[src/rtl/conv_pkg.sv]
// conv_pkg: shared types, sizes and helpers for the conv_sched issue scheduler.
//   R, C        input feature-map rows / cols
//   MAXK        largest supported kernel size
//   MAC_LAT     cycles from a mac_input_valid cycle to its product in mac_out
//   FIFO_DEPTH  output FIFO entries (initial credit count)
//   state_t     scheduler FSM states
//   kvalid()    kernel-size legality check
package conv_pkg;

  localparam int R          = 8;
  localparam int C          = 8;
  localparam int MAXK       = 5;
  localparam int MAC_LAT    = 4;
  localparam int FIFO_DEPTH = 7;

  localparam int X_ADDR_BITS = $clog2(R * C);
  localparam int W_ADDR_BITS = $clog2(MAXK * MAXK);
  localparam int K_BITS      = $clog2(MAXK + 1);
  localparam int CNT_BITS    = $clog2((R > C) ? R : C);
  localparam int CR_BITS     = $clog2(FIFO_DEPTH + 1);
  localparam int IF_BITS     = 4;

  typedef enum logic [2:0] {
    IDLE       = 3'd0,
    CHECK      = 3'd1,
    ISSUE_INIT = 3'd2,
    ISSUE_FEED = 3'd3,
    STALL      = 3'd4,
    DRAIN      = 3'd5,
    DONE       = 3'd6
  } state_t;

  // A kernel fits when it is non-empty and no larger than the map or MAXK.
  function automatic logic kvalid(input int k, input int r, input int c, input int maxk);
    return (k >= 1) && (k <= r) && (k <= maxk) && (k <= c);
  endfunction

endpackage

[src/rtl/conv_addr_gen.sv]
// conv_addr_gen: output-element (row/col) and kernel-tap (i/j) counters plus
// the memory address arithmetic for conv_sched.
//   clk, reset      clock, synchronous active-high reset
//   i_start         clear all counters (new computation)
//   i_init          clear tap counters (start of an element)
//   i_feed          advance one tap, j fastest, then the element position
//   i_k             latched kernel size
//   o_x_addr        (row+i)*C + (col+j)
//   o_w_addr        i*K + j
//   o_last_feed     current feed cycle is the element's final tap
//   o_last_element  current element is the final one of the output map
module conv_addr_gen
  import conv_pkg::*;
(
  input  logic                   clk,
  input  logic                   reset,
  input  logic                   i_start,
  input  logic                   i_init,
  input  logic                   i_feed,
  input  logic [K_BITS-1:0]      i_k,
  output logic [X_ADDR_BITS-1:0] o_x_addr,
  output logic [W_ADDR_BITS-1:0] o_w_addr,
  output logic                   o_last_feed,
  output logic                   o_last_element
);

  logic [CNT_BITS-1:0] r_row;
  logic [CNT_BITS-1:0] r_col;
  logic [CNT_BITS-1:0] r_i;
  logic [CNT_BITS-1:0] r_j;

  logic w_last_j;
  logic w_last_i;
  logic w_last_col;
  logic w_last_row;

  // Output map is (R-K+1) x (C-K+1), so the last row/col index is R-K / C-K.
  always_comb begin
    w_last_j   = (int'(r_j) == int'(i_k) - 1);
    w_last_i   = (int'(r_i) == int'(i_k) - 1);
    w_last_col = (int'(r_col) == C - int'(i_k));
    w_last_row = (int'(r_row) == R - int'(i_k));
  end

  assign o_last_feed    = i_feed && w_last_i && w_last_j;
  assign o_last_element = w_last_row && w_last_col;

  assign o_x_addr = X_ADDR_BITS'((int'(r_row) + int'(r_i)) * C + int'(r_col) + int'(r_j));
  assign o_w_addr = W_ADDR_BITS'(int'(r_i) * int'(i_k) + int'(r_j));

  always_ff @(posedge clk) begin
    if (reset || i_start) begin
      r_row <= '0;
      r_col <= '0;
      r_i   <= '0;
      r_j   <= '0;
    end else if (i_init) begin
      r_i <= '0;
      r_j <= '0;
    end else if (i_feed) begin
      if (!w_last_j) begin
        r_j <= r_j + CNT_BITS'(1);
      end else begin
        r_j <= '0;
        if (!w_last_i) begin
          r_i <= r_i + CNT_BITS'(1);
        end else begin
          r_i <= '0;
          // Wrap to the origin after the final element so idle addresses read 0.
          if (o_last_element) begin
            r_row <= '0;
            r_col <= '0;
          end else if (w_last_col) begin
            r_col <= '0;
            r_row <= r_row + CNT_BITS'(1);
          end else begin
            r_col <= r_col + CNT_BITS'(1);
          end
        end
      end
    end
  end

endmodule

[src/rtl/conv_sched.sv]
// conv_sched: pipelined issue scheduler for the 2D-convolution datapath.
// Issues X/W addresses and MAC controls for consecutive output elements
// back-to-back, and uses a credit counter mirroring free output FIFO space.
//   clk, reset        clock, synchronous active-high reset
//   inputs_loaded     level: X/W/K/B ready, starts a computation from IDLE
//   K                 kernel size, stable while inputs_loaded
//   X_read_addr       input memory address
//   W_read_addr       weight memory address
//   mac_init_acc      load accumulator with bias
//   mac_input_valid   accumulate current X_data*W_data
//   fifo_in_valid     mac_out holds a finished element (1-cycle pulse)
//   fifo_in_ready     FIFO can accept
//   fifo_pop          downstream consumed one FIFO entry
//   compute_finished  1-cycle pulse, all results written
//   cfg_err           sticky: bad K or result dropped at a non-ready FIFO
//   o_dbg_state       FSM state
//   o_dbg_credits     free FIFO entries not yet reserved
//
// FIFO handshake: fifo_in_valid is a push pulse with no backpressure; a
// push while fifo_in_ready=0 loses the result and sets cfg_err. Credits are
// reserved at issue time and returned on fifo_pop, so a well-behaved FIFO is
// never full when a result arrives.
module conv_sched
  import conv_pkg::*;
(
  input  logic                   clk,
  input  logic                   reset,
  input  logic                   inputs_loaded,
  input  logic [K_BITS-1:0]      K,
  output logic [X_ADDR_BITS-1:0] X_read_addr,
  output logic [W_ADDR_BITS-1:0] W_read_addr,
  output logic                   mac_init_acc,
  output logic                   mac_input_valid,
  output logic                   fifo_in_valid,
  input  logic                   fifo_in_ready,
  input  logic                   fifo_pop,
  output logic                   compute_finished,
  output logic                   cfg_err,
  output state_t                 o_dbg_state,
  output logic [CR_BITS-1:0]     o_dbg_credits
);

  state_t              r_state;
  state_t              w_next;
  logic [K_BITS-1:0]   r_k;
  logic [CR_BITS-1:0]  r_credits;
  logic [IF_BITS-1:0]  r_inflight;
  logic [MAC_LAT:0]    r_pipe;
  logic                r_mac_init;
  logic                r_mac_valid;
  logic                r_err;

  logic w_k_ok;
  logic w_credit_ok;
  logic w_reserve;
  logic w_last_feed;
  logic w_last_element;

  assign w_k_ok      = kvalid(int'(K), R, C, MAXK);
  assign w_credit_ok = (r_credits != '0);
  assign w_reserve   = (r_state == ISSUE_INIT);

  conv_addr_gen u_addr_gen (
    .clk            (clk),
    .reset          (reset),
    .i_start        (r_state == CHECK),
    .i_init         (r_state == ISSUE_INIT),
    .i_feed         (r_state == ISSUE_FEED),
    .i_k            (r_k),
    .o_x_addr       (X_read_addr),
    .o_w_addr       (W_read_addr),
    .o_last_feed    (w_last_feed),
    .o_last_element (w_last_element)
  );

  always_ff @(posedge clk) begin
    if (reset) r_state <= IDLE;
    else       r_state <= w_next;
  end

  always_comb begin
    w_next = r_state;
    unique case (r_state)
      IDLE:       if (inputs_loaded) w_next = CHECK;
      CHECK: begin
        if (!w_k_ok)          w_next = DONE;
        else if (w_credit_ok) w_next = ISSUE_INIT;
        else                  w_next = STALL;
      end
      ISSUE_INIT: w_next = ISSUE_FEED;
      ISSUE_FEED: begin
        if (w_last_feed) begin
          if (w_last_element)   w_next = DRAIN;
          else if (w_credit_ok) w_next = ISSUE_INIT;
          else                  w_next = STALL;
        end
      end
      STALL:      if (w_credit_ok) w_next = ISSUE_INIT;
      DRAIN:      if (r_inflight == '0) w_next = DONE;
      DONE:       w_next = IDLE;
      default:    w_next = IDLE;
    endcase
  end

  always_ff @(posedge clk) begin
    if (reset)                              r_k <= '0;
    else if (r_state == CHECK && w_k_ok)    r_k <= K;
  end

  // Reserve and pop in the same cycle cancel; pops saturate at FIFO_DEPTH.
  always_ff @(posedge clk) begin
    if (reset) begin
      r_credits <= CR_BITS'(FIFO_DEPTH);
    end else if (w_reserve && !fifo_pop) begin
      r_credits <= r_credits - CR_BITS'(1);
    end else if (!w_reserve && fifo_pop && r_credits != CR_BITS'(FIFO_DEPTH)) begin
      r_credits <= r_credits + CR_BITS'(1);
    end
  end

  always_ff @(posedge clk) begin
    if (reset) begin
      r_inflight <= '0;
    end else if (w_reserve && !fifo_in_valid) begin
      r_inflight <= r_inflight + IF_BITS'(1);
    end else if (!w_reserve && fifo_in_valid) begin
      r_inflight <= r_inflight - IF_BITS'(1);
    end
  end

  // Memory reads take one cycle, so the MAC controls are the state delayed
  // by one cycle. r_pipe[0] tags an element's last mac_input_valid cycle;
  // MAC_LAT stages later the finished element is in mac_out.
  always_ff @(posedge clk) begin
    if (reset) begin
      r_mac_init  <= 1'b0;
      r_mac_valid <= 1'b0;
      r_pipe      <= '0;
    end else begin
      r_mac_init  <= (r_state == ISSUE_INIT);
      r_mac_valid <= (r_state == ISSUE_FEED);
      r_pipe      <= {r_pipe[MAC_LAT-1:0], w_last_feed};
    end
  end

  always_ff @(posedge clk) begin
    if (reset) begin
      r_err <= 1'b0;
    end else begin
      if (r_state == CHECK)             r_err <= !w_k_ok;
      if (fifo_in_valid && !fifo_in_ready) r_err <= 1'b1;
    end
  end

  assign mac_init_acc     = r_mac_init;
  assign mac_input_valid  = r_mac_valid;
  assign fifo_in_valid    = r_pipe[MAC_LAT];
  assign compute_finished = (r_state == DONE);
  assign cfg_err          = r_err;
  assign o_dbg_state      = r_state;
  assign o_dbg_credits    = r_credits;

endmodule

[config.mk]
export PLATFORM = asap7
export DESIGN_NAME = conv_sched
export DESIGN_NICKNAME = d
export VERILOG_FILES = /design/src/rtl/conv_pkg.sv /design/src/rtl/conv_addr_gen.sv /design/src/rtl/conv_sched.sv
export SDC_FILE = /design/constraint.sdc
export NUM_CORES = 1
export LEC_CHECK = 0
export BUFFER_PORTS_ARGS = -buffer_cell BUFx3_ASAP7_75t_R
export CAP_MARGIN = 30
export CELL_PAD_IN_SITES_DETAIL_PLACEMENT = 1
export CELL_PAD_IN_SITES_GLOBAL_PLACEMENT = 2
export CORE_ASPECT_RATIO = 1.5
export CORE_MARGIN = 1
export CORE_UTILIZATION = 25
export CORNER = BC
export CTS_BUF_LIST = BUFx4_ASAP7_75t_R
export CTS_CLUSTER_DIAMETER = 15
export DETAILED_ROUTE_END_ITERATION = 7
export MAX_ROUTING_LAYER = M5
export PLACE_DENSITY = 0.54
export SLEW_MARGIN = 20
export SYNTH_ARGS = -nofsm -noshare
export SYNTH_HDL_FRONTEND = slang
export SYNTH_HIERARCHICAL = 1
export SYNTH_MINIMUM_KEEP_SIZE = 0
export SYNTH_SLANG_ARGS = --single-unit
export TNS_END_PERCENT = 30
[constraint.sdc]
# times in ps, capacitances in fF
create_clock -name clk -period 830 [get_ports clk]
set_input_delay 166 -clock clk [delete_from_list [all_inputs] [get_ports clk]]
set_output_delay 166 -clock clk [all_outputs]
set_load 1 [all_outputs]
[asap7_excerpts/config.mk]
# Some lines of asap7/config.mk
# The design's config.mk overrides what is set with ?=.
export DONT_USE_CELLS          = *x1p*_ASAP7* *xp*_ASAP7*
export DONT_USE_CELLS          += SDF* ICG*
export MIN_ROUTING_LAYER       ?= M2
export MIN_CLK_ROUTING_LAYER   ?= M4
export MAX_ROUTING_LAYER       ?= M7
[asap7_excerpts/tech.lef]
# Some lines of asap7/lef/asap7_tech_1x_201209.lef
LAYER M1
  TYPE ROUTING ;
  DIRECTION VERTICAL ;
  PITCH 0.036 ;
  WIDTH 0.018 ;
END M1
LAYER M2
  TYPE ROUTING ;
  DIRECTION HORIZONTAL ;
  WIDTH 0.018 ;
  PITCH 0.045 0.036 ;
END M2
LAYER M3
  TYPE ROUTING ;
  DIRECTION VERTICAL ;
  PITCH 0.036 ;
  WIDTH 0.018 ;
END M3
LAYER M4
  TYPE ROUTING ;
  DIRECTION HORIZONTAL ;
  PITCH 0.048 ;
  WIDTH 0.024 ;
END M4
LAYER M5
  TYPE ROUTING ;
  DIRECTION VERTICAL ;
  PITCH 0.048 ;
  WIDTH 0.024 ;
END M5
LAYER M6
  TYPE ROUTING ;
  DIRECTION HORIZONTAL ;
  PITCH 0.064 ;
  WIDTH 0.032 ;
END M6
LAYER M7
  TYPE ROUTING ;
  DIRECTION VERTICAL ;
  PITCH 0.064 ;
  WIDTH 0.032 ;
  TYPE ROUTING ;
  DIRECTION VERTICAL ;
END M7
# Some lines of asap7/lef/asap7sc7p5t_28_R_1x_220121a.lef
SITE asap7sc7p5t
  CLASS CORE ;
  SIZE 0.054 BY 0.270 ;
END asap7sc7p5t
[asap7_excerpts/setRC.tcl]
# Some lines of asap7/setRC.tcl
# kohm/um and fF/um, for estimates until the routed wires are extracted.
set_layer_rc -layer M2 -resistance 4.62311E-02 -capacitance 1.84542E-01
set_layer_rc -layer M3 -resistance 3.63251E-02 -capacitance 1.53955E-01
set_layer_rc -layer M4 -resistance 2.03083E-02 -capacitance 1.89434E-01
set_layer_rc -layer M5 -resistance 1.93005E-02 -capacitance 1.71593E-01
set_layer_rc -layer M6 -resistance 1.18619E-02 -capacitance 1.76146E-01
set_layer_rc -layer M7 -resistance 1.25311E-02 -capacitance 1.47030E-01
set_wire_rc -signal -resistance 3.23151E-02 -capacitance 1.73323E-01
set_wire_rc -clock -resistance 5.13971E-02 -capacitance 1.44549E-01
[asap7_excerpts/cells.lib]
/* Excerpt of the cell library that the flow read, with its values unchanged. It holds, for a
   selection of cell families, the type with the most total area after synthesis of the first run.
   Some cells of the worst setup path after layout of the first run are included. Some of that
   path's arcs have their delay table, with only the index points near the path's slews and loads.
   Where several tables fit an arc's edges, the slowest sets its delay; tables that set no delay on
   this path are left out. The other tables are samples, cut to their first index points. Units and
   nominal conditions, the same in each file, are given once. Other cells, attributes and tables are
   omitted. */
/* asap7/lib/NLDM/asap7sc7p5t_AO_RVT_FF_nldm_211120.lib.gz */
library (asap7sc7p5t_AO_RVT_FF_nldm_211120) {
  delay_model : table_lookup;
  capacitive_load_unit (1,ff);
  leakage_power_unit : "1pW";
  time_unit : "1ps";
  voltage_unit : "1V";
  input_threshold_pct_fall : 50;
  input_threshold_pct_rise : 50;
  nom_temperature : 0;
  nom_voltage : 0.77;
  output_threshold_pct_fall : 50;
  output_threshold_pct_rise : 50;
  slew_lower_threshold_pct_fall : 10;
  slew_lower_threshold_pct_rise : 10;
  slew_upper_threshold_pct_fall : 90;
  slew_upper_threshold_pct_rise : 90;
  operating_conditions (PVT_0P77V_0C) {
    process : 1;
    temperature : 0;
    voltage : 0.77;
  }
  cell (AO21x1_ASAP7_75t_R) {
    area : 0.08748;
    leakage_power () {
      value : 82.0151;
    }
    pin (Y) {
      direction : output;
      function : "(A1 * A2) + (B)";
      max_capacitance : 46.08;
    }
    pin (A1) {
      direction : input;
      capacitance : 0.620008;
      rise_capacitance : 0.620008;
      fall_capacitance : 0.611597;
    }
    pin (A2) {
      direction : input;
      capacitance : 0.634173;
      rise_capacitance : 0.634173;
      fall_capacitance : 0.634001;
    }
    pin (B) {
      direction : input;
      capacitance : 0.634463;
      rise_capacitance : 0.626818;
      fall_capacitance : 0.634463;
    }
  }
}
/* asap7/lib/NLDM/asap7sc7p5t_INVBUF_RVT_FF_nldm_220122.lib.gz */
library (asap7sc7p5t_INVBUF_RVT_FF_nldm_211120) {
  lu_table_template (delay_template_7x7_x1) {
    variable_1 : input_net_transition;
    variable_2 : total_output_net_capacitance;
  }
  cell (INVx1_ASAP7_75t_R) {
    area : 0.04374;
    leakage_power () {
      value : 32.6162;
    }
    pin (Y) {
      direction : output;
      function : "!A";
      max_capacitance : 46.08;
    }
    pin (A) {
      direction : input;
      capacitance : 0.683716;
      rise_capacitance : 0.683678;
      fall_capacitance : 0.683716;
    }
  }
  cell (INVx2_ASAP7_75t_R) {
    area : 0.05832;
    pin (Y) {
      direction : output;
      function : "!A";
      max_capacitance : 92.16;
      timing () {
        related_pin : "A";
        timing_sense : negative_unate;
        timing_type : combinational;
        cell_fall (delay_template_7x7_x1) {
          index_1 ("40, 80");
          index_2 ("2.88, 5.76, 11.52");
          values ( \
            "12.6278, 18.3764, 26.9845", \
            "15.9492, 23.5895, 35.3561" \
          );
        }
      }
    }
    pin (A) {
      direction : input;
      capacitance : 1.32045;
      rise_capacitance : 1.31949;
      fall_capacitance : 1.32045;
    }
  }
}
/* asap7/lib/NLDM/asap7sc7p5t_SIMPLE_RVT_FF_nldm_211120.lib.gz */
library (asap7sc7p5t_SIMPLE_RVT_FF_nldm_250407) {
  lu_table_template (delay_template_7x7) {
    variable_1 : input_net_transition;
    variable_2 : total_output_net_capacitance;
  }
  cell (AND2x2_ASAP7_75t_R) {
    area : 0.08748;
    cell_leakage_power : 91.3895;
    leakage_power () {
      value : 91.3895;
    }
    pin (Y) {
      direction : output;
      function : "(A * B)";
      max_capacitance : 92.16;
    }
    pin (A) {
      direction : input;
      capacitance : 0.565527;
      rise_capacitance : 0.565527;
      fall_capacitance : 0.554236;
    }
    pin (B) {
      direction : input;
      capacitance : 0.577011;
      rise_capacitance : 0.576139;
      fall_capacitance : 0.577011;
    }
  }
  cell (FAx1_ASAP7_75t_R) {
    area : 0.20412;
    pin (CON) {
      direction : output;
      function : "(!A * !B) + (!A * !CI) + (!B * !CI)";
      max_capacitance : 46.08;
    }
    pin (SN) {
      direction : output;
      function : "(A * B * !CI) + (A * !B * CI) + (!A * B * CI) + (!A * !B * !CI)";
      max_capacitance : 46.08;
      timing () {
        related_pin : "CI";
        timing_sense : positive_unate;
        timing_type : combinational;
        when : "(!A * B)";
        cell_fall (delay_template_7x7) {
          index_1 ("10, 20");
          index_2 ("1.44, 2.88");
          values ( \
            "36.8233, 54.9027", \
            "39.8049, 57.9584" \
          );
        }
      }
    }
    pin (A) {
      direction : input;
      capacitance : 2.04328;
      rise_capacitance : 2.04328;
      fall_capacitance : 2.0414;
    }
    pin (B) {
      direction : input;
      capacitance : 2.24198;
      rise_capacitance : 2.23871;
      fall_capacitance : 2.24198;
    }
    pin (CI) {
      direction : input;
      capacitance : 1.65129;
      rise_capacitance : 1.64904;
      fall_capacitance : 1.65129;
    }
  }
  cell (XNOR2x2_ASAP7_75t_R) {
    area : 0.16038;
    cell_leakage_power : 154.365;
    leakage_power () {
      value : 154.365;
    }
    pin (Y) {
      direction : output;
      function : "(A * B) + (!A * !B)";
      max_capacitance : 92.16;
      timing () {
        related_pin : "B";
        timing_sense : non_unate;
        timing_type : combinational;
        cell_rise (delay_template_7x7) {
          index_1 ("5, 10, 20");
          index_2 ("1.44, 2.88");
          values ( \
            "20.2804, 22.5535", \
            "21.748, 24.0141", \
            "24.3823, 26.647" \
          );
        }
      }
    }
    pin (A) {
      direction : input;
      capacitance : 1.08224;
      rise_capacitance : 1.07583;
      fall_capacitance : 1.08224;
    }
    pin (B) {
      direction : input;
      capacitance : 1.01434;
      rise_capacitance : 1.01434;
      fall_capacitance : 0.918217;
    }
  }
}
/* asap7/lib/NLDM/asap7sc7p5t_SEQ_RVT_FF_nldm_220123.lib */
library (asap7sc7p5t_SEQ_RVT_FF_nldm_220123) {
  lu_table_template (delay_template_7x7) {
    variable_1 : input_net_transition;
    variable_2 : total_output_net_capacitance;
  }
  power_lut_template (passive_power_template_7x1) {
    variable_1 : input_transition_time;
  }
  cell (DFFHQNx1_ASAP7_75t_R) {
    area : 0.2916;
    leakage_power () {
      value : 150.698;
    }
    pin (QN) {
      direction : output;
      function : "IQN";
      max_capacitance : 46.08;
      timing () {
        related_pin : "CLK";
        timing_sense : non_unate;
        timing_type : rising_edge;
        cell_rise (delay_template_7x7) {
          index_1 ("10, 20");
          index_2 ("2.88, 5.76, 11.52");
          values ( \
            "44.0722, 53.2093, 69.1807", \
            "46.6707, 55.7888, 71.7458" \
          );
        }
      }
    }
    pin (CLK) {
      direction : input;
      capacitance : 0.52201;
      rise_capacitance : 0.517449;
      fall_capacitance : 0.52201;
      internal_power () {
        when : "(!D * !QN)";
        fall_power (passive_power_template_7x1) {
          index_1 ("5, 10, 20");
          values ( \
            "0.729938, 0.724046, 0.718802" \
          );
        }
      }
    }
    pin (D) {
      direction : input;
      capacitance : 0.62135;
      rise_capacitance : 0.62135;
      fall_capacitance : 0.619256;
    }
    ff (IQN,IQNN) {
      clocked_on : "CLK";
      next_state : "!D";
    }
  }
}
Yosys cells after proc, flatten, opt, wreduce, memory -nomap -nowiden. Index checks and enable logic that the tools add are counted. W data, S select, Z words.

Register bits: 33. Word-level logic and storage cells: 94.

$lt $le $gt $ge: 2. $mul: 1. Mux-type cells: 20. Bitwise operators: 1. Equal/unequal tests: 15. Reduce and logical (&&, ||, !) cells: 29. $add $sub $neg: 14.

Operators by type and width (count): $eq A4 B32 Y1 (2); $mux W3 (15); $pmux W3 S6 (1); $add A3 B1 Y3 const B (5); $add A6 B4 Y6 (2); $logic_and A1 B1 Y1 (11); $eq A3 B3 Y1 const B (3); $eq A4 B4 Y1 (2); $mux W4 (2); $ne A2 B2 Y1 const B (4); $reduce_and A4 Y1 (2); $reduce_bool A2 Y1 (4); $eq A3 B2 Y1 const B (2); $add A5 B4 Y5 (1); $logic_not A1 Y1 (5); $mul A3 B3 Y5 (1); $reduce_and A5 Y1 (1); $sub A4 B3 Y5 const A (1); $add A4 B1 Y4 const B (1); $logic_not A4 Y1 (1); $sub A3 B1 Y4 const B (1); $sub A4 B1 Y4 const B (1); $add A3 B3 Y3 (1); $eq A3 B1 Y1 const B (1); other kinds (11) (12).

Longest topological paths before layout. Gate-level depths: netlist of the first run.

Word-level depth: 6. Depth in mapped cells: 11. Mapped depth without buffers: 10.

Hierarchy. The synthesis of the first run kept the hierarchy.

By module, submodules not included: conv_addr_gen (times used 1, area each 21.651 µm², cells each 182); conv_sched (times used 1, area each 16.534 µm², cells each 133).

Worst setup path after synthesis of the first run. Ideal clock, no wire load.

Kind: register to output. From: reg r_k[2]. To: out W_read_addr[3]. Arrival: 269.8 ps. Required time: 664.0 ps. Cell stages (with the launch flop): 10. Setup slack: 394.2 ps. Cells stage by stage: DFFHQNx1 -> INVx1 -> BUFx2 -> AND2x2 -> XNOR2x2 -> XNOR2x2 -> FAx1 -> FAx1 -> XNOR2x2 -> XNOR2x2.

Cells in the longest elaborated chain, start to end: 2.

RTL lines: start, declared (RTL line conv_sched.sv:45) `logic [K_BITS-1:0] r_k;`; start signal, assigned (RTL line conv_sched.sv:106) `if (reset) r_k <= '0;`; start signal, assigned (RTL line conv_sched.sv:107) `else if (r_state == CHECK && w_k_ok) r_k <= K;`; $mul A3 B3 Y5 (RTL line conv_addr_gen.sv:49) `assign o_w_addr = W_ADDR_BITS'(int'(r_i) * int'(i_k) + int'(r_j));`; $add A5 B4 Y5 (RTL line conv_addr_gen.sv:49); end, declared (RTL line conv_sched.sv:31) `output logic [W_ADDR_BITS-1:0] W_read_addr,`.

Every way passes these cells.

Final worst setup path of the first run.
From: reg u_addr_gen.r_i[0]. To: out W_read_addr[3].

Cells in the longest elaborated chain, start to end: 2.

RTL lines: start, declared (RTL line conv_addr_gen.sv:29) `logic [CNT_BITS-1:0] r_i;`; start signal, assigned (RTL line conv_addr_gen.sv:66) `r_i <= r_i + CNT_BITS'(1);`; $mul A3 B3 Y5 (RTL line conv_addr_gen.sv:49); $add A5 B4 Y5 (RTL line conv_addr_gen.sv:49).

Every way passes these cells.

The excerpt's cells in the synthesized netlist of the first run.
Cells by type: DFFHQNx1 (count 33, area of all instances 9.623 µm²); XNOR2x2 (count 20, area of all instances 3.208 µm²); AND2x2 (count 23, area of all instances 2.012 µm²); AO21x1 (count 18, area of all instances 1.575 µm²); INVx1 (count 34, area of all instances 1.487 µm²); FAx1 (count 6, area of all instances 1.225 µm²); INVx2 (count 4, area of all instances 0.233 µm²); other types (33) (count 177, area of all instances 18.823 µm²); total (count 315, area of all instances 38.185 µm²).

Cell delays on the worst setup path of the routed design of the first run. Loads are pin plus wire capacitance. Wire resistance can move a delay away from a plain table lookup.

Kind: register to output. Launch clock arrival: 40.5 ps.

Arc by arc: DFFHQNx1 (pins CLK->QN, edge in and out rise->rise, wire delay to the input 0.0 ps, slew at the input 14.8 ps, fanout 10, output load 9.77 fF, cell delay 65.1 ps, output arrival 105.6 ps); INVx2 (pins A->Y, edge in and out rise->fall, wire delay to the input 0.2 ps, slew at the input 67.6 ps, fanout 9, output load 7.66 fF, cell delay 25.3 ps, output arrival 131.1 ps); AND2x2 (pins A->Y, edge in and out fall->fall, wire delay to the input 0.7 ps, slew at the input 34.8 ps, fanout 2, output load 1.77 fF, cell delay 24.2 ps, output arrival 156.0 ps); XNOR2x2 (pins B->Y, edge in and out fall->rise, wire delay to the input 0.1 ps, slew at the input 10.5 ps, fanout 1, output load 1.07 fF, cell delay 21.3 ps, output arrival 177.3 ps); XNOR2x2 (pins B->Y, edge in and out rise->fall, wire delay to the input 0.1 ps, slew at the input 7.9 ps, fanout 1, output load 1.91 fF, cell delay 26.0 ps, output arrival 203.4 ps); FAx1 (pins CI->SN, edge in and out fall->fall, wire delay to the input 0.2 ps, slew at the input 10.3 ps, fanout 2, output load 2.47 fF, cell delay 49.5 ps, output arrival 253.1 ps); FAx1 (pins CI->CON, edge in and out fall->rise, wire delay to the input 0.2 ps, slew at the input 52.7 ps, fanout 1, output load 1.19 fF, cell delay 28.6 ps, output arrival 281.9 ps); XNOR2x2 (pins A->Y, edge in and out rise->rise, wire delay to the input 0.1 ps, slew at the input 38.7 ps, fanout 1, output load 1.06 fF, cell delay 26.0 ps, output arrival 308.0 ps); XNOR2x2 (pins B->Y, edge in and out rise->fall, wire delay to the input 0.1 ps, slew at the input 8.3 ps, fanout 1, output load 0.73 fF, cell delay 24.1 ps, output arrival 332.2 ps); BUFx3 (pins A->Y, edge in and out fall->fall, wire delay to the input 0.1 ps, slew at the input 6.8 ps, fanout 1, output load 1.14 fF, cell delay 12.4 ps, output arrival 344.6 ps).

Arrival: 344.7 ps. Required time: 664.0 ps. Setup slack: 319.3 ps.

==> results of run 1 <==
placed cells by master, fill, tap and decap left out, types with 11 or more instances in the layout:
cell	Yosys	final
INVx1_ASAP7_75t_R	34	34
AND2x2_ASAP7_75t_R	23	23
AND4x1_ASAP7_75t_R	16	16
AO21x1_ASAP7_75t_R	18	18
NAND2x1_ASAP7_75t_R	11	11
XNOR2x2_ASAP7_75t_R	20	20
AND3x1_ASAP7_75t_R	18	18
DFFHQNx1_ASAP7_75t_R	33	33
NOR2x1_ASAP7_75t_R	16	16
OR3x1_ASAP7_75t_R	15	15
BUFx3_ASAP7_75t_R	5	29
path summary, 6_finish.rpt:
check,from,end,slack [ps]
worst max-delay path,u_addr_gen/r_i[0],W_read_addr[3],319
worst min-delay path,r_pipe[2],r_pipe[3],33
worst max register to register,r_k[1],o_dbg_state[2],528
worst min register to register,r_pipe[2],r_pipe[3],33
where the power goes:
part | internal [mW] | switching (mW) | total [mW]
logic | 0.0501 | 0.0545 | 0.105
registers | 0.0732 | 0.0151 | 0.0883
clock network | 0.0229 | 0.0201 | 0.0430
state kept, by name, summed over array words and instances, names as in the netlist, 3 cells and up:
name	flops
u_addr_gen/r_row	3
u_addr_gen/r_col	3
r_k	3
u_addr_gen/r_j	3
r_pipe	5
o_dbg_credits	3
u_addr_gen/r_i	3
r_inflight	4
o_dbg_state	3
cell families (layout without fill, tap and decap cells):
| kind of cell | after synthesis | after routing | synth area share (%) |
|---|---|---|---|
| adder cells (fa/ha/maj) | 8 | 8 | 3.89 |
| AND/OR/NAND/NOR | 124 | 124 | 31.3 |
| AO/OA/AOI/OAI | 60 | 60 | 17.4 |
| XOR/XNOR | 28 | 28 | 12.0 |
| flip-flops | 33 | 33 | 25.2 |
| buffers and inverters | 62 | 79 | 10.3 |
per-layer routing:
layer	up-vias	GRT usage [%]	routed length [um]
M7	-	-	0
M6	0	-	0
M5	0	1.43	16
M4	12	0.780	25
M3	88	12.5	503
M2	1555	10.3	344
M1	1096	-	-
metrics by stage:
step,power [mW],std cells
6_report,0.236,442
5_1_grt,0.245,442
4_1_cts,0.238,442
3_5_place_dp,0.196,434
3_3_place_gp,0.196,434
2_1_floorplan,0.185,315
final cells by class:
| class | instances | area (um2) |
|---|---|---|
| clock buffers | 8 | 0.816 |
| fillers | 838 | 106 |
| inverters | 42 | 2.03 |
| multi-input cells | 220 | 24.6 |
| flip-flops and latches | 33 | 9.62 |
| well taps | 110 | 3.21 |
| repair buffers | 29 | 2.54 |
==> impl_metrics.env, run 1 <==
export IMPL_setup_worst_path_start_class="flip-flop"
export IMPL_timing_final_hold_violations=0
export IMPL_die_outline_area_um2=207
export IMPL_fin_worst_hold_slack_ps=32.9
export IMPL_cpMaxStageDelayCell="DFFHQNx1_ASAP7_75t_R"
export IMPL_report_final_slew_viol_count=0
export IMPL_htree_num_levels=2
export IMPL_classification_of_the_worst_slack_hold_path="reg -> reg"
export IMPL_ctsLongestPathBuffers=2
export IMPL_route_detailed_vias_per_inst=6.22
export IMPL_n_antenna_cell=0
export IMPL_placement_rows=55
export IMPL_worstPathCellList="INVx2 -> AND2x2 -> XNOR2x2 -> XNOR2x2 -> FAx1 -> FAx1 -> XNOR2x2 -> XNOR2x2 -> BUFx3"
export IMPL_worst_r2r_path_depth=10
export IMPL_postSynthCellCount=315
export IMPL_mappedNetlistNets=329
export IMPL_place_worst_setup_slack_ps=361
export IMPL_clock_root_buffer="BUFx4_ASAP7_75t_R"
export IMPL_portBuffers=29
export IMPL_worst_clock_skew_ps=2.27
export IMPL_max_slew_margin_pct=61.3
export IMPL_initial_utilization_pct=25.6
export IMPL_postRouteAntennaNets=0
export IMPL_postCtsSetupBuffers=0
export IMPL_async_s_r_ff_share_synth_pct=0
export IMPL_yosys_area_top_type="DFFHQNx1_ASAP7_75t_R"
export IMPL_status="finished, final reports clean"
export IMPL_ys_dominant_reg_cell="DFFHQNx1_ASAP7_75t_R"
export IMPL_synth_area_um2=38.2
export IMPL_ys_warnings_count=33
export IMPL_worstSetupPathType="reg -> out"
export IMPL_final_period_minus_worst_setup_slack_ps=511
export IMPL_fin_ws_ps=319
export IMPL_final_area_um2=42.9
export IMPL_cts_tree="done"
export IMPL_post_cts_resize_count=0
export IMPL_fp_dieW_um=12.1
export IMPL_wl_per_cell_um=2.01
export IMPL_total_number_of_vias=2751
export IMPL_worst_skew_pair_late_latency_ps=41
export IMPL_post_synth_top_count_cell="INVx1_ASAP7_75t_R"
export IMPL_timing_final_setup_violations=0
export IMPL_drt_pass1_iterations=2
export IMPL_clock_fmax_ghz=1.96
export IMPL_detailed_place_hpwl_um=705
export IMPL_tns_ps=0
export IMPL_grt_start_max_net_pins=21
export IMPL_layout_drive_gt1_share_pct=35.8
export IMPL_remaining_drc_errors=0
export IMPL_crit_path_cell_count=9
export IMPL_netlist_cell_type_count=40
export IMPL_synthDominantCellAreaShare_pct=25.2
export IMPL_power_ir_vdd_worst_mv=0.908
export IMPL_p_leak_nw=28.7
export IMPL_arrival_ps=345
export IMPL_pin_count=30
export IMPL_grt_setup_unrepaired="false"
export IMPL_num_nets_final=345
export IMPL_max_stage_delay_ps=65
export IMPL_cts_hold_buf=0
export IMPL_holdPathStages=1
export IMPL_worst_path_most_repeated_cell="XNOR2x2_ASAP7_75t_R"
export IMPL_seq_area_frac_synth_pct=25.2
export IMPL_synth_area_top_cells="DFFHQNx1_ASAP7_75t_R (25%), XNOR2x2_ASAP7_75t_R (8.4%), AND2x2_ASAP7_75t_R (5.3%)"
export IMPL_clock_buffers_created_by_tritoncts=5
export IMPL_area_delta_synth_final_pct=12.2
export IMPL_grt_use_total_pct=6.81
export IMPL_clkSinkCount=33
export IMPL_grt_pass1_wl_um=1390
export IMPL_fp_coreArea_um2=149
export IMPL_pwr_density_cell_nw_per_um2=5500
export IMPL_avgSynthCellArea_um2=0.121
export IMPL_crit_required_ps=664
export IMPL_timing_critical_path_max_delay_family="XOR/XNOR gates"
export IMPL_gp_congestion=0.552
export IMPL_height_of_the_die_um=17.1
export IMPL_first_global_vias=2724
export IMPL_max_slew_worst_pin_slew_ps=124
export IMPL_globalRoute_totalOverflow=0
export IMPL_number_of_synthesized_register_bits=33
export IMPL_clkSlewWorstSetupHoldPaths_ps=15
export IMPL_initialDrtViolationCount=64
export IMPL_worstPathMaxFanout=10
export IMPL_placed_cell_area_um2=42.0
export IMPL_drv_cap=0
export IMPL_worstSetupEndpointType="output port"
export IMPL_worstPathBufferInverterCount=2
export IMPL_totalWireLength_um=889
export IMPL_top_cells_by_count_synth="INVx1_ASAP7_75t_R (34), DFFHQNx1_ASAP7_75t_R (33), AND2x2_ASAP7_75t_R (23)"
export IMPL_final_period_utilization_pct=61.5
export IMPL_layout_core_utilization_pct=28.7
No activity file was read; power rests on OpenSTA's default activity.
==> inputs of run 2 (changes only) <==
PLACE_DENSITY = 0.56   (was 0.54)
clock period = 420 ps   (was 830 ps; I/O delays follow)
==> impl_metrics.env, run 2 (synthesis gave the netlist of run 1 again) <==
export IMPL_status="finished, final reports clean"
export IMPL_worstSetupPathType="reg -> out"
export IMPL_clock_buffers_created_by_tritoncts=5
export IMPL_timing_final_hold_violations=0
export IMPL_worstSetupEndpointType="output port"
export IMPL_use_m2_pct=10.6
export IMPL_regMostFlops="r_pipe"
export IMPL_worstHoldStart="r_pipe[2]"
export IMPL_pwr_density_cell_nw_per_um2=10600
export IMPL_critical_path_sink="W_read_addr[3]"
export IMPL_area_delta_synth_final_pct=13.6
export IMPL_cellInternalPower_uw=277
export IMPL_clock_fmax_ghz=2.45
export IMPL_globalRoute_totalOverflow=0
export IMPL_worst_r2r_path_depth=10
export IMPL_pwr_share_clk_pct=16.7
export IMPL_layout_drive_gt1_share_pct=37.5
export IMPL_remaining_drc_errors=0
export IMPL_fin_worst_hold_slack_ps=33.2
export IMPL_initial_utilization_pct=25.6
export IMPL_crit_required_ps=336
export IMPL_gp_congestion=0.568
export IMPL_grt_setup_unrepaired="false"
export IMPL_regToRegStartpoint="r_k[1]"
export IMPL_die_outline_area_um2=207
export IMPL_ctsLongestPathBuffers=2
export IMPL_worstPathMaxFanout=7
export IMPL_timing_reg2reg_setup_slack_ps=130
export IMPL_clock_root_buffer="BUFx4_ASAP7_75t_R"
export IMPL_setup_worst_path_start_class="flip-flop"
export IMPL_grt_start_max_net_pins=17
export IMPL_wl_per_cell_um=1.98
export IMPL_htree_num_levels=2
export IMPL_final_period_utilization_pct=97.0
export IMPL_use_m4_pct=1.01
export IMPL_most_common_layout_cells="BUFx3_ASAP7_75t_R (36), INVx1_ASAP7_75t_R (34), DFFHQNx1_ASAP7_75t_R (32)"
export IMPL_height_of_the_die_um=17.1
export IMPL_report_final_slew_viol_count=0
export IMPL_max_slew_margin_pct=76.5
export IMPL_globalRoutem3Util_pct=12.2
export IMPL_pwr_share_comb_pct=46.0
export IMPL_cts_hold_buf=0
export IMPL_power_switching_uw=184
export IMPL_global_route_peak_usage_layer="M3"
export IMPL_total_power_uw=461
export IMPL_totalWireLength_um=888
export IMPL_num_nets_final=352
export IMPL_final_period_minus_worst_setup_slack_ps=407
export IMPL_worst_clock_skew_ps=2.40
export IMPL_power_switching_share_pct=39.9
export IMPL_classification_of_the_worst_slack_hold_path="reg -> reg"
export IMPL_first_global_vias=2842
export IMPL_timing_final_setup_violations=0
export IMPL_total_number_of_vias=2750
export IMPL_grt_use_total_pct=6.89
export IMPL_detailed_place_hpwl_um=705
export IMPL_drv_cap=0
export IMPL_drt_pass1_iterations=4
export IMPL_largest_register_ffs=5
export IMPL_worstSetupStartpoint="u_addr_gen/r_i[2]"
export IMPL_place_worst_setup_slack_ps=45.5
export IMPL_placement_rows=55
export IMPL_initialDrtViolationCount=57
export IMPL_cts_tree="done"
export IMPL_grt_pass1_wl_um=1420
export IMPL_portBuffers=29
export IMPL_arrival_ps=323
export IMPL_n_antenna_cell=0
export IMPL_destination_of_the_worst_register_to_register_timing_path="o_dbg_state[0]"
export IMPL_fp_dieW_um=12.1
export IMPL_postRouteAntennaNets=0
export IMPL_layout_top_registers="r_pipe (5), r_inflight (4)"
export IMPL_clkSinkCount=33
export IMPL_max_slew_worst_pin_slew_ps=75.0
export IMPL_tns_ps=0
export IMPL_fp_coreArea_um2=149
export IMPL_power_ir_vdd_worst_mv=1.79
export IMPL_sequentialPowerShare_pct=37.2
export IMPL_p_leak_nw=29.5
export IMPL_fin_ws_ps=12.5
export IMPL_pin_count=30
export IMPL_worst_skew_pair_late_latency_ps=42
export IMPL_layout_cells_most_common="BUFx3_ASAP7_75t_R"
export IMPL_route_detailed_vias_per_inst=6.12
export IMPL_clkSlewWorstSetupHoldPaths_ps=17
[run 2: layer usage]
metal / part of all wire (%) / up-vias / routed length (um)
M1: - / 1109 / -
M4: 2.9 / 10 / 26
M7: 0 / - / 0
M3: 55 / 68 / 491
M2: 40 / 1563 / 351
M6: 0 / 0 / 0
M5: 2.1 / 0 / 19
[run 2: critical path, stage by stage (launching register included)]
cell,delay [ps]
DFFHQNx2_ASAP7_75t_R,54
INVx1_ASAP7_75t_R,25
NAND2x1_ASAP7_75t_R,17
XNOR2x2_ASAP7_75t_R,23
XNOR2x2_ASAP7_75t_R,27
FAx1_ASAP7_75t_R,37
BUFx3_ASAP7_75t_R,19
FAx1_ASAP7_75t_R,17
XNOR2x2_ASAP7_75t_R,25
XNOR2x2_ASAP7_75t_R,24
BUFx3_ASAP7_75t_R,12
[run 2: how the worst min path moves through the flow]
stage | cells past startpoint | endpoint
after detailed placement | 1 | r_pipe[1]
final | 1 | r_pipe[3]
after global routing | 1 | r_pipe[1]
after floorplan | 1 | r_pipe[1]
after global placement | 1 | r_pipe[1]
after CTS | 1 | r_pipe[3]
[run 2: through the flow]
stage,instances,util [%],cell area [um2]
floorplan,315,-,38.2
global placement,440,28.5,42.6
detailed placement,440,28.5,42.6
CTS,449,29.1,43.4
global route,449,29.1,43.4
finish,449,29.1,43.4
[run 2: power by group through the flow]
stage	clock network, mW	registers, mW	logic [mW]
3_5_place_dp	0	0.177	0.214
6_report	0.0772	0.172	0.213
4_1_cts	0.0800	0.172	0.215
3_3_place_gp	0	0.177	0.214
2_1_floorplan	0	0.162	0.202
5_1_grt	0.0821	0.174	0.224
[run 2: layout make-up]
| type | instances | area (um2) |
|---|---|---|
| clock buffer | 5 | 0.510 |
| clock inverter | 3 | 0.204 |
| fill | 825 | 106 |
| inverter | 42 | 2.03 |
| multi-input combinational | 220 | 24.6 |
| sequential | 33 | 9.64 |
| tap | 110 | 3.21 |
| timing repair buffer | 36 | 3.15 |
[run 2: timing repair]
item,in CTS,in global routing
pin swaps,1,0
setup buffers,1,0
gates resized for setup,0,1
endpoints found under the setup margin,1,1
==> inputs of run 3 (changes only) <==
ABC_AREA = 1   (was not set)
==> impl_metrics.env, run 3 <==
export IMPL_tns_ps=0
export IMPL_globalRoute_totalOverflow=0
export IMPL_clkSinkCount=33
export IMPL_netlist_cell_type_count=37
export IMPL_remaining_drc_errors=0
export IMPL_totalWireLength_um=865
export IMPL_yosys_area_top_type="DFFHQNx1_ASAP7_75t_R"
export IMPL_worstSetupEndpointType="output port"
export IMPL_area_delta_synth_final_pct=13.2
export IMPL_status="finished, final reports clean"
export IMPL_min_delay_worst_endpoint="r_pipe[2]"
export IMPL_height_of_the_die_um=18.2
export IMPL_route_detailed_vias_per_inst=5.18
export IMPL_worst_clock_skew_ps=2.58
export IMPL_pin_count=30
export IMPL_setup_worst_path_start_class="flip-flop"
export IMPL_clock_buffers_created_by_tritoncts=5
export IMPL_regToRegStartpoint="o_dbg_state[0]"
export IMPL_destination_of_the_worst_register_to_register_timing_path="o_dbg_state[1]"
export IMPL_layout_cells_most_common="INVx1_ASAP7_75t_R"
export IMPL_holdPathStages=1
export IMPL_timing_final_hold_violations=0
export IMPL_worstPathMaxFanout=6
export IMPL_layout_drive_gt1_share_pct=31.5
export IMPL_p_leak_nw=32.5
export IMPL_postSynthCellCount=369
export IMPL_pwr_density_cell_nw_per_um2=12300
export IMPL_initialDrtViolationCount=25
export IMPL_ctsLongestPathBuffers=2
export IMPL_fp_coreArea_um2=172
export IMPL_die_outline_area_um2=234
export IMPL_yosys_area_share_xor_xnor_pct=12.2
export IMPL_final_period_minus_worst_setup_slack_ps=395
export IMPL_pwr_share_comb_pct=59.3
export IMPL_sequentialPowerShare_pct=28.7
export IMPL_grt_setup_unrepaired="false"
export IMPL_layout_top_registers="r_pipe (5), r_inflight (4)"
export IMPL_seq_area_frac_synth_pct=21.9
export IMPL_route_layer_m2_wl_um=304
export IMPL_layout_area_seq_um2=9.62
export IMPL_ys_warnings_count=33
export IMPL_total_number_of_vias=2682
export IMPL_synth_simple_gate_area_share_pct=33.6
export IMPL_fillCellCount=978
export IMPL_synth_adder_area_share_pct=3.38
export IMPL_worstHoldStart="r_pipe[1]"
export IMPL_detailed_place_hpwl_um=749
export IMPL_largest_register_ffs=5
export IMPL_power_ir_vdd_worst_mv=2.15
export IMPL_n_antenna_cell=0
export IMPL_placed_cell_area_um2=49.0
export IMPL_final_area_um2=49.8
export IMPL_multi_input_area_um2=29.6
export IMPL_max_slew_worst_pin_slew_ps=66.0
export IMPL_power_switching_share_pct=47.0
export IMPL_detailroute_wirelength_m4_um=28
export IMPL_report_final_slew_viol_count=0
export IMPL_grt_use_total_pct=6.30
export IMPL_worstSetupPathType="reg -> out"
export IMPL_classification_of_the_worst_slack_hold_path="reg -> reg"
export IMPL_wl_m3_um=511
export IMPL_arrival_ps=311
export IMPL_grt_start_max_net_pins=18
export IMPL_fp_dieW_um=12.8
export IMPL_synth_comb_area_leader="simple AND/OR/NAND/NOR gates"
export IMPL_portBuffers=29
export IMPL_power_switching_uw=288
export IMPL_timing_final_setup_violations=0
export IMPL_cellInternalPower_uw=324
export IMPL_ys_dominant_reg_cell="DFFHQNx1_ASAP7_75t_R"
export IMPL_wl_per_cell_um=1.67
export IMPL_first_global_vias=2911
export IMPL_htree_num_levels=2
export IMPL_worst_skew_pair_late_latency_ps=42
export IMPL_max_slew_margin_pct=79.4
export IMPL_clock_fmax_ghz=2.53
export IMPL_post_synth_top_count_cell="INVx1_ASAP7_75t_R"
export IMPL_regMostFlops="r_pipe"
export IMPL_timing_reg2reg_setup_slack_ps=114
export IMPL_postRouteAntennaNets=0
export IMPL_final_period_utilization_pct=94.1
export IMPL_number_of_synthesized_register_bits=33
export IMPL_avgSynthCellArea_um2=0.119
export IMPL_async_s_r_ff_share_synth_pct=0
export IMPL_cts_tree="done"
export IMPL_drv_cap=0
export IMPL_route_top_layer_used="M5"
export IMPL_gp_congestion=0.538
export IMPL_pwr_share_clk_pct=12.0
export IMPL_grt_pass1_wl_um=1420
export IMPL_top_cells_by_count_synth="INVx1_ASAP7_75t_R (56), NOR2x1_ASAP7_75t_R (46), NAND2x1_ASAP7_75t_R (44)"
export IMPL_synth_area_top_cells="DFFHQNx1_ASAP7_75t_R (22%), XOR2x2_ASAP7_75t_R (9.5%), NOR2x1_ASAP7_75t_R (9.2%)"
export IMPL_drt_pass1_iterations=3
export IMPL_worst_r2r_path_depth=17
export IMPL_placement_rows=59
export IMPL_clkSlewWorstSetupHoldPaths_ps=16
export IMPL_initial_utilization_pct=25.6
export IMPL_synthDominantCellAreaShare_pct=21.9
export IMPL_fraction_of_the_mapped_netlist_area_in_compound_gates_pct=18.1
export IMPL_most_common_layout_cells="INVx1_ASAP7_75t_R (56), NOR2x1_ASAP7_75t_R (46), NAND2x1_ASAP7_75t_R (44)"
export IMPL_clock_root_buffer="BUFx4_ASAP7_75t_R"
export IMPL_synth_area_um2=44.0
export IMPL_crit_required_ps=336
export IMPL_cts_hold_buf=0
export IMPL_num_nets_final=414
export IMPL_mappedNetlistNets=383
==> run 3: changes by cell type after synthesis, sizes merged, moves of 14 or more <==
cell   before  now
OR3        16    2
XNOR2      22    3
OAI21       7   26
AOI21       3   29
NOR2       16   54
INV        42   67
AND4       18    0
NAND2      11   50
XOR2        6   30
==> run 3: layout make-up <==
cell class	count	area share, %
inverter	67	6.53
multi-input combinational	256	59.4
timing repair buffer	37	6.50
clock buffer	5	1.03
tap	118	6.91
sequential	33	19.3
clock inverter	2	0.264
==> run 3: stage by stage <==
| step | total power [mW] | hold WS (ps) | setup slack (ps) | instances | utilization (%) |
|---|---|---|---|---|---|
| 2_1_floorplan | 0.512 | 32.8 | 58.1 | 369 | - |
| 3_3_place_gp | 0.548 | 33.4 | 47.6 | 510 | 28.5 |
| 3_5_place_dp | 0.549 | 33.2 | 43.8 | 510 | 28.5 |
| 4_1_cts | 0.622 | 32.1 | 20.6 | 518 | 28.9 |
| 5_1_grt | 0.641 | 33.8 | 10.9 | 518 | 28.9 |
| 6_report | 0.613 | 32.2 | 24.7 | 518 | 28.9 |
==> run 3: what timing repair did <==
action                     4_1_cts  5_1_grt
setup endpoints to repair        1        0
hold endpoints to repair         0        0
setup buffers                    1        0
resized for setup                0        0
==> run 3: cell families (layout without fill, tap and decap cells) <==
family / after synthesis / after routing
AO/OA/AOI/OAI: 69 / 69
XOR/XNOR: 33 / 33
adder cells (fa/ha/maj): 8 / 8
buffers and inverters: 80 / 111
flip-flops: 33 / 33
AND/OR/NAND/NOR: 146 / 146
==> run 3: how the worst max path moves through the flow <==
stage,slack [ps],end,start,cells past startpoint
6_report,25,W_read_addr[4],r_k[2],13
5_1_grt,11,W_read_addr[4],r_k[2],13
4_1_cts,21,W_read_addr[4],r_k[2],13
3_5_place_dp,44,W_read_addr[4],r_k[2],12
3_3_place_gp,48,W_read_addr[4],r_k[2],12
2_1_floorplan,58,W_read_addr[4],u_addr_gen/r_i[0],12
==> run 3: critical path, stage by stage, from the launching register on <==
cell,delay (ps)
DFFHQNx1_ASAP7_75t_R,37
INVx1_ASAP7_75t_R,20
NAND2x1_ASAP7_75t_R,24
XOR2x2_ASAP7_75t_R,29
XOR2x2_ASAP7_75t_R,26
FAx1_ASAP7_75t_R,36
BUFx3_ASAP7_75t_R,21
NOR2x1_ASAP7_75t_R,12
INVx1_ASAP7_75t_R,11
OAI21x1_ASAP7_75t_R,10
AOI21x1_ASAP7_75t_R,10
OAI21x1_ASAP7_75t_R,9
NAND2x1_ASAP7_75t_R,10
BUFx3_ASAP7_75t_R,13
==> run 3: power by group through the flow <==
stage          registers [mW]  clock network [mW]  logic [mW]
2_1_floorplan           0.177                   0       0.335
3_3_place_gp            0.180                   0       0.368
3_5_place_dp            0.181                   0       0.369
4_1_cts                 0.176              0.0763       0.370
5_1_grt                 0.177              0.0792       0.384
6_report                0.176              0.0735       0.364
==> run 3: layer usage <==
metal | track usage (%) | vias up
M7 | - | -
M6 | - | 0
M5 | 1.34 | 0
M4 | 1.06 | 18
M3 | 12.0 | 47
M2 | 8.63 | 1451
M1 | - | 1166
